File: config.mk
export PLATFORM = ihp-sg13g2
export DESIGN_NAME = r_engine_flat
export DESIGN_NICKNAME = d
export VERILOG_FILES = /design/src/rtl/redma_pkg.sv /design/src/rtl/redma_if.sv /design/src/rtl/r_engine_byte_realigner.sv /design/src/rtl/r_engine.sv /design/src/flat_wrapper.sv
export SDC_FILE = /design/constraint.sdc
export NUM_CORES = 1
export LEC_CHECK = 0
export BUFFER_PORTS_ARGS = -buffer_cell sg13g2_buf_2
export CAP_MARGIN = 0
export CORE_MARGIN = 20
export CORE_UTILIZATION = 50
export DETAILED_ROUTE_END_ITERATION = 7
export PLACE_DENSITY = 0.75
export SLEW_MARGIN = 30
export SYNTH_ARGS = -nofsm -noshare
export SYNTH_HDL_FRONTEND = slang
export SYNTH_HIERARCHICAL = 1
export SYNTH_SLANG_ARGS = --single-unit
File: constraint.sdc
create_clock -name clk -period 1.9 [get_ports clk]
set_input_delay 0.095 -clock clk [delete_from_list [all_inputs] [get_ports clk]]
set_output_delay 0.095 -clock clk [all_outputs]
set_load 0.02 [all_outputs]
File: src/rtl/redma_pkg.sv
// Shared definitions for the copy-engine datapath: FSM state encoding,
// AXI RRESP encodings and the address low-bit width helper.
package redma_pkg;

    typedef logic [1:0] state_t;

    localparam state_t ST_IDLE   = 2'd0;
    localparam state_t ST_STREAM = 2'd1;
    localparam state_t ST_FLUSH  = 2'd2;
    localparam state_t ST_DONE   = 2'd3;

    localparam logic [1:0] RRESP_OKAY   = 2'b00;
    localparam logic [1:0] RRESP_EXOKAY = 2'b01;
    localparam logic [1:0] RRESP_SLVERR = 2'b10;
    localparam logic [1:0] RRESP_DECERR = 2'b11;

    // SLVERR and DECERR both have bit 1 set
    localparam int RRESP_ERR_BIT = 1;

    // Number of address bits that select a byte lane within one data beat
    function automatic int LOW_ALIGN_BITS(input int data_width);
        return $clog2(data_width / 8);
    endfunction

endpackage

File: src/rtl/redma_if.sv
// Channel bundles used by the copy-engine datapath: AXI4 read-data channel
// and the write side of the inter-engine data FIFO.
interface AXI4_R #(
    parameter int DATA_WIDTH = 64
) ();
    logic                  rvalid;
    logic                  rready;
    logic [DATA_WIDTH-1:0] rdata;
    logic [1:0]            rresp;
    logic                  rlast;

    modport slave  (input  rvalid, rdata, rresp, rlast, output rready);
    modport master (output rvalid, rdata, rresp, rlast, input  rready);
endinterface

interface FIFO_WRITE #(
    parameter int DATA_WIDTH = 64
) ();
    logic                  write;
    logic [DATA_WIDTH-1:0] data;
    logic                  full;

    modport master (output write, data, input  full);
    modport slave  (input  write, data, output full);
endinterface

File: src/rtl/r_engine_byte_realigner.sv
// byte_realigner: combinational 2W-to-W byte selector. Output lane j takes
// window byte W - shift + j, so shift = 0 returns the upper (current) half.
module byte_realigner #(
    parameter int W = 8
) (
    input  logic [2*W*8-1:0]      i_window,
    input  logic [$clog2(W)-1:0]  i_shift,
    output logic [W*8-1:0]        o_data
);

    // Barrel-select each output lane from the byte window
    always_comb begin
        o_data = '0;
        for (int j = 0; j < W; j++) begin
            o_data[j*8 +: 8] = i_window[(W - int'(i_shift) + j)*8 +: 8];
        end
    end

endmodule

File: src/rtl/r_engine.sv
// r_engine: read-data stage of the copy datapath. Accepts the R beats of one
// transfer, shifts bytes from source lane alignment to destination lane
// alignment through a one-beat carry register, and pushes realigned beats
// into the data FIFO, adding a trailing flush beat when the destination
// spans more beats than the source.
// Optional feature macro: R_ENGINE_RESP_CHECK_EN (sticky rresp error flag).
module r_engine
    import redma_pkg::*;
#(
    parameter int AXI_DATA_WIDTH      = 64,
    parameter int INTERNAL_ADDR_WIDTH = 32,
    parameter int BTT_WIDTH           = 16
) (
    input  logic                           clk,
    input  logic                           rstn,
    input  logic                           start,
    input  logic [INTERNAL_ADDR_WIDTH-1:0] src_addr,
    input  logic [INTERNAL_ADDR_WIDTH-1:0] dst_addr,
    input  logic [BTT_WIDTH-1:0]           btt,
    output logic                           idle,
    output logic                           done,
    output logic                           error,
    AXI4_R.slave                           r_chan,
    FIFO_WRITE.master                      data_fifo
);

    localparam int W  = AXI_DATA_WIDTH / 8;
    localparam int LW = LOW_ALIGN_BITS(AXI_DATA_WIDTH);
    // beat counters are wide enough for ceil((btt + W - 1) / W) without overflow
    localparam int CW = BTT_WIDTH - LW + 1;
    localparam int SW = BTT_WIDTH + 2;

    state_t                    r_state;
    logic [LW-1:0]             r_d;
    logic                      r_skip_pending;
    logic                      r_flush;
    logic [CW-1:0]             r_in_left;
    logic [AXI_DATA_WIDTH-1:0] r_prev;

    logic [LW-1:0]             w_so;
    logic [LW-1:0]             w_do;
    logic [LW-1:0]             w_d;
    logic [SW-1:0]             w_in_sum;
    logic [SW-1:0]             w_out_sum;
    logic [CW-1:0]             w_in_beats;
    logic [CW-1:0]             w_out_beats;
    logic                      w_skip;
    logic                      w_flush;
    logic                      w_start;
    logic                      w_accept;
    logic                      w_last_accept;
    logic [AXI_DATA_WIDTH-1:0] w_cur;
    logic [AXI_DATA_WIDTH-1:0] w_aligned;
    logic                      w_unused;

    assign w_so = src_addr[LW-1:0];
    assign w_do = dst_addr[LW-1:0];
    // lane shift wraps modulo W
    assign w_d  = w_do - w_so;

    assign w_in_sum    = SW'(btt) + SW'(w_so) + SW'(W - 1);
    assign w_out_sum   = SW'(btt) + SW'(w_do) + SW'(W - 1);
    assign w_in_beats  = CW'(w_in_sum >> LW);
    assign w_out_beats = CW'(w_out_sum >> LW);
    // when the destination offset is below the source offset the first
    // source beat only fills the carry register and produces no output
    assign w_skip      = (w_do < w_so);
    assign w_flush     = (w_out_beats > (w_in_beats - CW'(w_skip)));

    assign w_start       = start && (r_state == ST_IDLE);
    assign r_chan.rready = (r_state == ST_STREAM) && (r_skip_pending || !data_fifo.full);
    assign w_accept      = r_chan.rvalid && r_chan.rready;
    assign w_last_accept = w_accept && (r_in_left == CW'(1));

    // the flush beat is the carry register shifted against an all-zero beat
    assign w_cur = (r_state == ST_STREAM) ? r_chan.rdata : '0;

    byte_realigner #(
        .W (W)
    ) u_realigner (
        .i_window ({w_cur, r_prev}),
        .i_shift  (r_d),
        .o_data   (w_aligned)
    );

    assign data_fifo.data  = w_aligned;
    assign data_fifo.write = ((r_state == ST_STREAM) && w_accept && !r_skip_pending) ||
                             ((r_state == ST_FLUSH) && !data_fifo.full);

    assign idle = (r_state == ST_IDLE);
    assign done = (r_state == ST_DONE);

    // Control FSM, beat counter and carry register
    always_ff @(posedge clk) begin
        if (!rstn) begin
            r_state        <= ST_IDLE;
            r_d            <= '0;
            r_skip_pending <= 1'b0;
            r_flush        <= 1'b0;
            r_in_left      <= '0;
            r_prev         <= '0;
        end else begin
            case (r_state)
                ST_IDLE: begin
                    if (w_start) begin
                        r_d            <= w_d;
                        r_skip_pending <= w_skip;
                        r_flush        <= w_flush;
                        r_in_left      <= w_in_beats;
                        r_prev         <= '0;
                        r_state        <= (btt == '0) ? ST_DONE : ST_STREAM;
                    end
                end
                ST_STREAM: begin
                    if (w_accept) begin
                        r_prev         <= r_chan.rdata;
                        r_in_left      <= r_in_left - CW'(1);
                        r_skip_pending <= 1'b0;
                        if (w_last_accept) begin
                            r_state <= r_flush ? ST_FLUSH : ST_DONE;
                        end
                    end
                end
                ST_FLUSH: begin
                    if (!data_fifo.full) begin
                        r_state <= ST_DONE;
                    end
                end
                ST_DONE: begin
                    r_state <= ST_IDLE;
                end
                default: begin
                    r_state <= ST_IDLE;
                end
            endcase
        end
    end

`ifdef R_ENGINE_RESP_CHECK_EN
    logic r_error;

    // Sticky response error, cleared only by an accepted start
    always_ff @(posedge clk) begin
        if (!rstn) begin
            r_error <= 1'b0;
        end else if (w_start) begin
            r_error <= 1'b0;
        end else if (w_accept && r_chan.rresp[RRESP_ERR_BIT]) begin
            r_error <= 1'b1;
        end
    end

    assign error = r_error;
`else
    assign error = 1'b0;
`endif

    // rlast and the upper address bits carry no meaning for this stage
    assign w_unused = &{1'b0, r_chan.rlast, r_chan.rresp, src_addr, dst_addr};

endmodule

File: src/flat_wrapper.sv
// flat-port wrapper written by rule: the top's interface ports become plain ports
module r_engine_flat import redma_pkg::*;
#(
    parameter int AXI_DATA_WIDTH      = 64,
    parameter int INTERNAL_ADDR_WIDTH = 32,
    parameter int BTT_WIDTH           = 16
)
  (clk, rstn, start, src_addr, dst_addr, btt, idle, done, error, r_chan_rvalid, r_chan_rdata, r_chan_rresp, r_chan_rlast, r_chan_rready, data_fifo_write, data_fifo_data, data_fifo_full);
  AXI4_R #(.DATA_WIDTH(64)) r_chan_i ();
  FIFO_WRITE #(.DATA_WIDTH(64)) data_fifo_i ();
  input  logic clk;
  input  logic rstn;
  input  logic start;
  input  logic [INTERNAL_ADDR_WIDTH-1:0] src_addr;
  input  logic [INTERNAL_ADDR_WIDTH-1:0] dst_addr;
  input  logic [BTT_WIDTH-1:0] btt;
  output logic idle;
  output logic done;
  output logic error;
  input wire logic [$bits(r_chan_i.rvalid)-1:0] r_chan_rvalid;
  input wire logic [$bits(r_chan_i.rdata)-1:0] r_chan_rdata;
  input wire logic [$bits(r_chan_i.rresp)-1:0] r_chan_rresp;
  input wire logic [$bits(r_chan_i.rlast)-1:0] r_chan_rlast;
  output wire logic [$bits(r_chan_i.rready)-1:0] r_chan_rready;
  output wire logic [$bits(data_fifo_i.write)-1:0] data_fifo_write;
  output wire logic [$bits(data_fifo_i.data)-1:0] data_fifo_data;
  input wire logic [$bits(data_fifo_i.full)-1:0] data_fifo_full;
  assign r_chan_i.rvalid = r_chan_rvalid;
  assign r_chan_i.rdata = r_chan_rdata;
  assign r_chan_i.rresp = r_chan_rresp;
  assign r_chan_i.rlast = r_chan_rlast;
  assign r_chan_rready = r_chan_i.rready;
  assign data_fifo_write = data_fifo_i.write;
  assign data_fifo_data = data_fifo_i.data;
  assign data_fifo_i.full = data_fifo_full;
  r_engine #(.AXI_DATA_WIDTH(AXI_DATA_WIDTH), .INTERNAL_ADDR_WIDTH(INTERNAL_ADDR_WIDTH), .BTT_WIDTH(BTT_WIDTH)) u_core (.clk(clk), .rstn(rstn), .start(start), .src_addr(src_addr), .dst_addr(dst_addr), .btt(btt), .idle(idle), .done(done), .error(error), .r_chan(r_chan_i), .data_fifo(data_fifo_i));
endmodule
Word level (Yosys, flattened, before mapping):

Cells that the tools add are included.

* register bits: 85
* input port bits: 152
* output and inout port bits: 69
* word-level logic and storage cells: 73

* $add $sub $neg: 15
* magnitude comparators: 2
* equality and inequality tests: 8
* shifts and indexed selects: 8
* mux-type cells: 17
* reduce and logical (&&, ||, !) cells: 17

Operators by type and width (count)
* indexed part select 128 x 32 -> 8 bit: 8
* 2-to-1 mux 64 bit: 3
* one-hot mux 64 bit (2 select lines): 1
* adder 29 x 4 -> 29 bit (second input constant): 4
* adder 29 x 3 -> 29 bit (second input constant): 2
* adder 16 x 3 -> 17 bit: 2
* adder 17 x 3 -> 17 bit (second input constant): 2
* adder 29 x 2 -> 29 bit (second input constant): 1
* 2-to-1 mux 14 bit: 2
* one-hot mux 14 bit (2 select lines): 1
* logical NOT 16 bit: 1
* equality test 14 x 1 -> 1 bit (second input constant): 1
* > comparator 14 bit: 1
* subtractor 14 x 1 -> 14 bit: 1
* subtractor 14 x 1 -> 14 bit (second input constant): 1
* 2-to-1 mux 2 bit: 5
* one-hot mux 2 bit (4 select lines): 1
* logical AND 1 bit: 7
* != test 2 x 1 -> 1 bit (second input constant): 3
* subtractor 4 x 3 -> 5 bit (first input constant): 1
* equality test 2 bit (second input constant): 2
* AND reduction 4 bit: 1
* less-than comparator 3 bit: 1
* 2-to-1 mux 1 bit: 3
* other kinds (10): 12

Longest topological paths before layout:

* depth after elaboration: 8
* mapped depth: 10

Cells and area by module:

The synthesis kept the hierarchy.

Modules (own cells, without submodules)
* r_engine: times used 1, cells an instance 523, area an instance 8528.7 um^2, sequential area each 4164.0 um^2
* byte_realigner: times used 1, cells an instance 320, area an instance 6096.3 um^2, sequential area each 0.0 um^2

Least setup slack after synthesis:

Ideal clock, no wire load.

* kind: reg-to-output
* start point: reg u_core.r_state[0]
* end point: out data_fifo_data[52]
* arrival time: 1.319 ns
* required time: 1.805 ns
* slack: 0.486 ns
* stages on the path, launching flop included: 11
* cells stage by stage: dfrbpq_1 buf_4 nor2b_1 buf_1 buf_1 and2_1 mux2_2 mux2_1 or2_1 and3_1 a21o_1

* cells in the longest elaborated chain, start to end: 3

RTL lines
* from (decl): line r_engine.sv:33 `state_t r_state;`
* from (signal assigned): line r_engine.sv:111 `r_state <= (btt == '0) ? ST_DONE : ST_STREAM;`
* from (signal assigned): line r_engine.sv:120 `r_state <= r_flush ? ST_FLUSH : ST_DONE;`
* equality test 2 x 1 -> 1 bit: line r_engine.sv:76 `assign w_cur = (r_state == ST_STREAM) ? r_chan.rdata : '0;`
* 2-to-1 mux 64 bit: line r_engine.sv:76
* net u_core.w_cur[4]: line r_engine.sv:52 `logic [AXI_DATA_WIDTH-1:0] w_cur;`
* indexed part select 128 x 32 -> 8 bit: line r_engine_byte_realigner.sv:15 `o_data[j*8 +: 8] = i_window[(W - int'(i_shift) + j)*8 +: 8];`
* to (decl): line flat_wrapper.sv:26 `output wire logic [$bits(data_fifo_i.data)-1:0] data_fifo_data;`

The timed path passes the listed nets, and every way through them passes these cells.

Worst setup path in the final report:

* start point: reg u_core.r_state[0]
* end point: out data_fifo_data[49]

The elaborated chain is that of the path after synthesis.

==> metrics.txt <==
outcome finished, violations left; failing checks fanout limit; Max Cap Violations 0; Ports 221; r2r setup slk approximately 0.34 ns; CP Max Fanout 8; Reg-to-Reg End u_core/r_prev[36]$_SDFFE_PN0P_; drt pass-1 iters 5; WP data required around 1.8 ns; Clock transition at path regs about 0.03 ns; CTS Root Buffer Type buf_8; first-pass GRT wire length between 40 and 50 mm; crit-path most repeated cell buf_2; Syn Inst Count between 800 and 900; Layout Nets 1,257; Final ANT Viol Nets 0; PD cells ~350 mW/mm2; Synth warnings 5; Worst Setup Slack post-DPL between 0.3 and 0.4 ns; commonest non-fill, non-tap cell in the layout buf_2; CP arrival around 1.7 ns; final setup fails 0; R2R Path Start u_core/r_skip_pending$_SDFFE_PN0P_; layout cell share with drive strength beyond 1 about a fifth; kind of critical path register to output pin; WL per Instance slightly below 30 um; die area 0.0432 mm2; starting density of the core 51.7%; Iter 0 DRT Violations between 300 and 400; # rows 43; vias in the first global route around 7,300; Worst-Margin Slew about 0.48 ns; H-tree depth 4; Min-Delay Startpoint rstn; Worst setup EP type output pin; total global-route track usage around a tenth; CTS buffer count 17; clk sink count between 70 and 80; max-fanout violation count 1; Startpoint Class register; worst relative slew slack between 80% and 90%; Inserted Diodes 0; Tap Count 0; vias ~7,100; Bufs on Longest Clock Path 2; Avg Cell Area, Syn around 17 um2; synthesized area ~0.014 mm2; Placer Congestion approximately 0.54; GR Overflow Total 0; initial antenna violation count 0; Area Growth Syn to Fin 18.3%; worst vdd ir between 6 and 7 mV; Worst Hold Depth 2; placed instance area approximately 0.016 mm2; PortBufs 158; DRT Wirelength 32.2 mm; Tightest Hold Check Type input pin to register; CP cell instances nor2b_1, buf_4, buf_2, and2_1, mux2_1, nor2_1, a21oi_1, a22oi_1, o21ai_1, buf_2; clock latency on the worst-skew pair roughly 0.3 ns; post-CTS setup buffer count 0; post-route cell area approximately 0.017 mm2; Worst Skew just under 0.009 ns; Final Util a little over 60%; pin count of the biggest net entering global routing 17; CP max-delay cell dfrbpq_1; most frequent cells in the layout 174 x buf_2, 108 x mux2_1, 99 x buf_1; Final Hold Vio Count 0; CTS tree built; Vias/cell around 6.4; Hold Path Sink u_core/r_prev[37]$_SDFFE_PN0P_; final worst slack between 0.09 and 0.1 ns; Core Box Area approximately 0.027 mm2; Die W approximately 210 um; DPL Wire Length about 26 mm; Largest stage delay, worst path roughly 0.22 ns; fin crit share roughly 95%; RSZ-0062 raised after global routing yes; Max Fclk between 0.5 and 0.6 GHz; setup_tns 0 ns; Leak 763 nW; Residual DRC 0; Worst Reg-to-Reg Cells 9; count of final max-slew check failures 0; Final Power 5.84 mW; Die Height 208 um; Tmin final 1.81 ns
==> flip-flops by register name, indices dropped and copies added, names as in the netlist <==
register,count
u_core/r_d,3
u_core/r_flush,1
u_core/r_in_left,14
u_core/r_prev,56
u_core/r_skip_pending,1
u_core/r_state,2
==> power breakdown <==
group	switching [mW]	internal, mW
logic	0.811	0.832
clock network	0.542	1.26
registers	0.0675	2.32
==> worst max-delay path by stage <==
stage,cells after the start,from,slack [ns],to
global route,10,u_core/r_state[0]$_SDFFE_PN0P_,-0.03,data_fifo_data[52]
global placement,10,u_core/r_state[0]$_SDFFE_PN0P_,0.34,data_fifo_data[52]
CTS,10,u_core/r_state[0]$_SDFFE_PN0P_,0.007,data_fifo_data[52]
finish,10,u_core/r_state[0]$_SDFFE_PN0P_,0.09,data_fifo_data[49]
floorplan,10,u_core/r_state[0]$_SDFFE_PN0P_,0.49,data_fifo_data[52]
detailed placement,8,u_core/r_state[0]$_SDFFE_PN0P_,0.32,data_fifo_data[45]
==> per-stage QoR <==
step                hold slack (ns)  std cells
global placement              0.295       1086
CTS                          0.0128       1106
floorplan                     0.246        895
detailed placement            0.302       1086
global route                0.00432       1106
finish                       0.0214       1106
==> what timing repair did <==
item | 4_1_cts | 5_1_grt
endpoints found under the setup margin | 4 | 7
hold buffers | 0 | 0
pin swaps | 0 | 1
gates resized for setup | 2 | 7
hold endpoints to repair | 0 | 0
==> worst max-delay path, delay by kind of cell, from the launching register on <==
family,cells,cell delay (ns)
DFF,1,0.22
AOI/OAI and AO/OA,3,0.23
buffers and inverters,3,0.43
muxes,1,0.18
and+or+nand+nor,3,0.36
==> final cells by class <==
| type | instances | area [um2] |
|---|---|---|
| Multi-Input combinational cell | 643 | 9110 |
| Clock inverter | 3 | 16.3 |
| Clock buffer | 17 | 749 |
| Fill cell | 1429 | 10600 |
| Tie cell | 78 | 566 |
| Timing Repair Buffer | 277 | 2370 |
| Inverter | 11 | 61.7 |
| Sequential cell | 77 | 3770 |
==> per-layer routing <==
metal | global-route usage, % | routed length (um)
Metal2 | 22.6 | 15800
Metal4 | 0 | 861
Metal3 | 16.9 | 15500
Metal5 | 0 | 0
(Power assumes the default switching activity.)
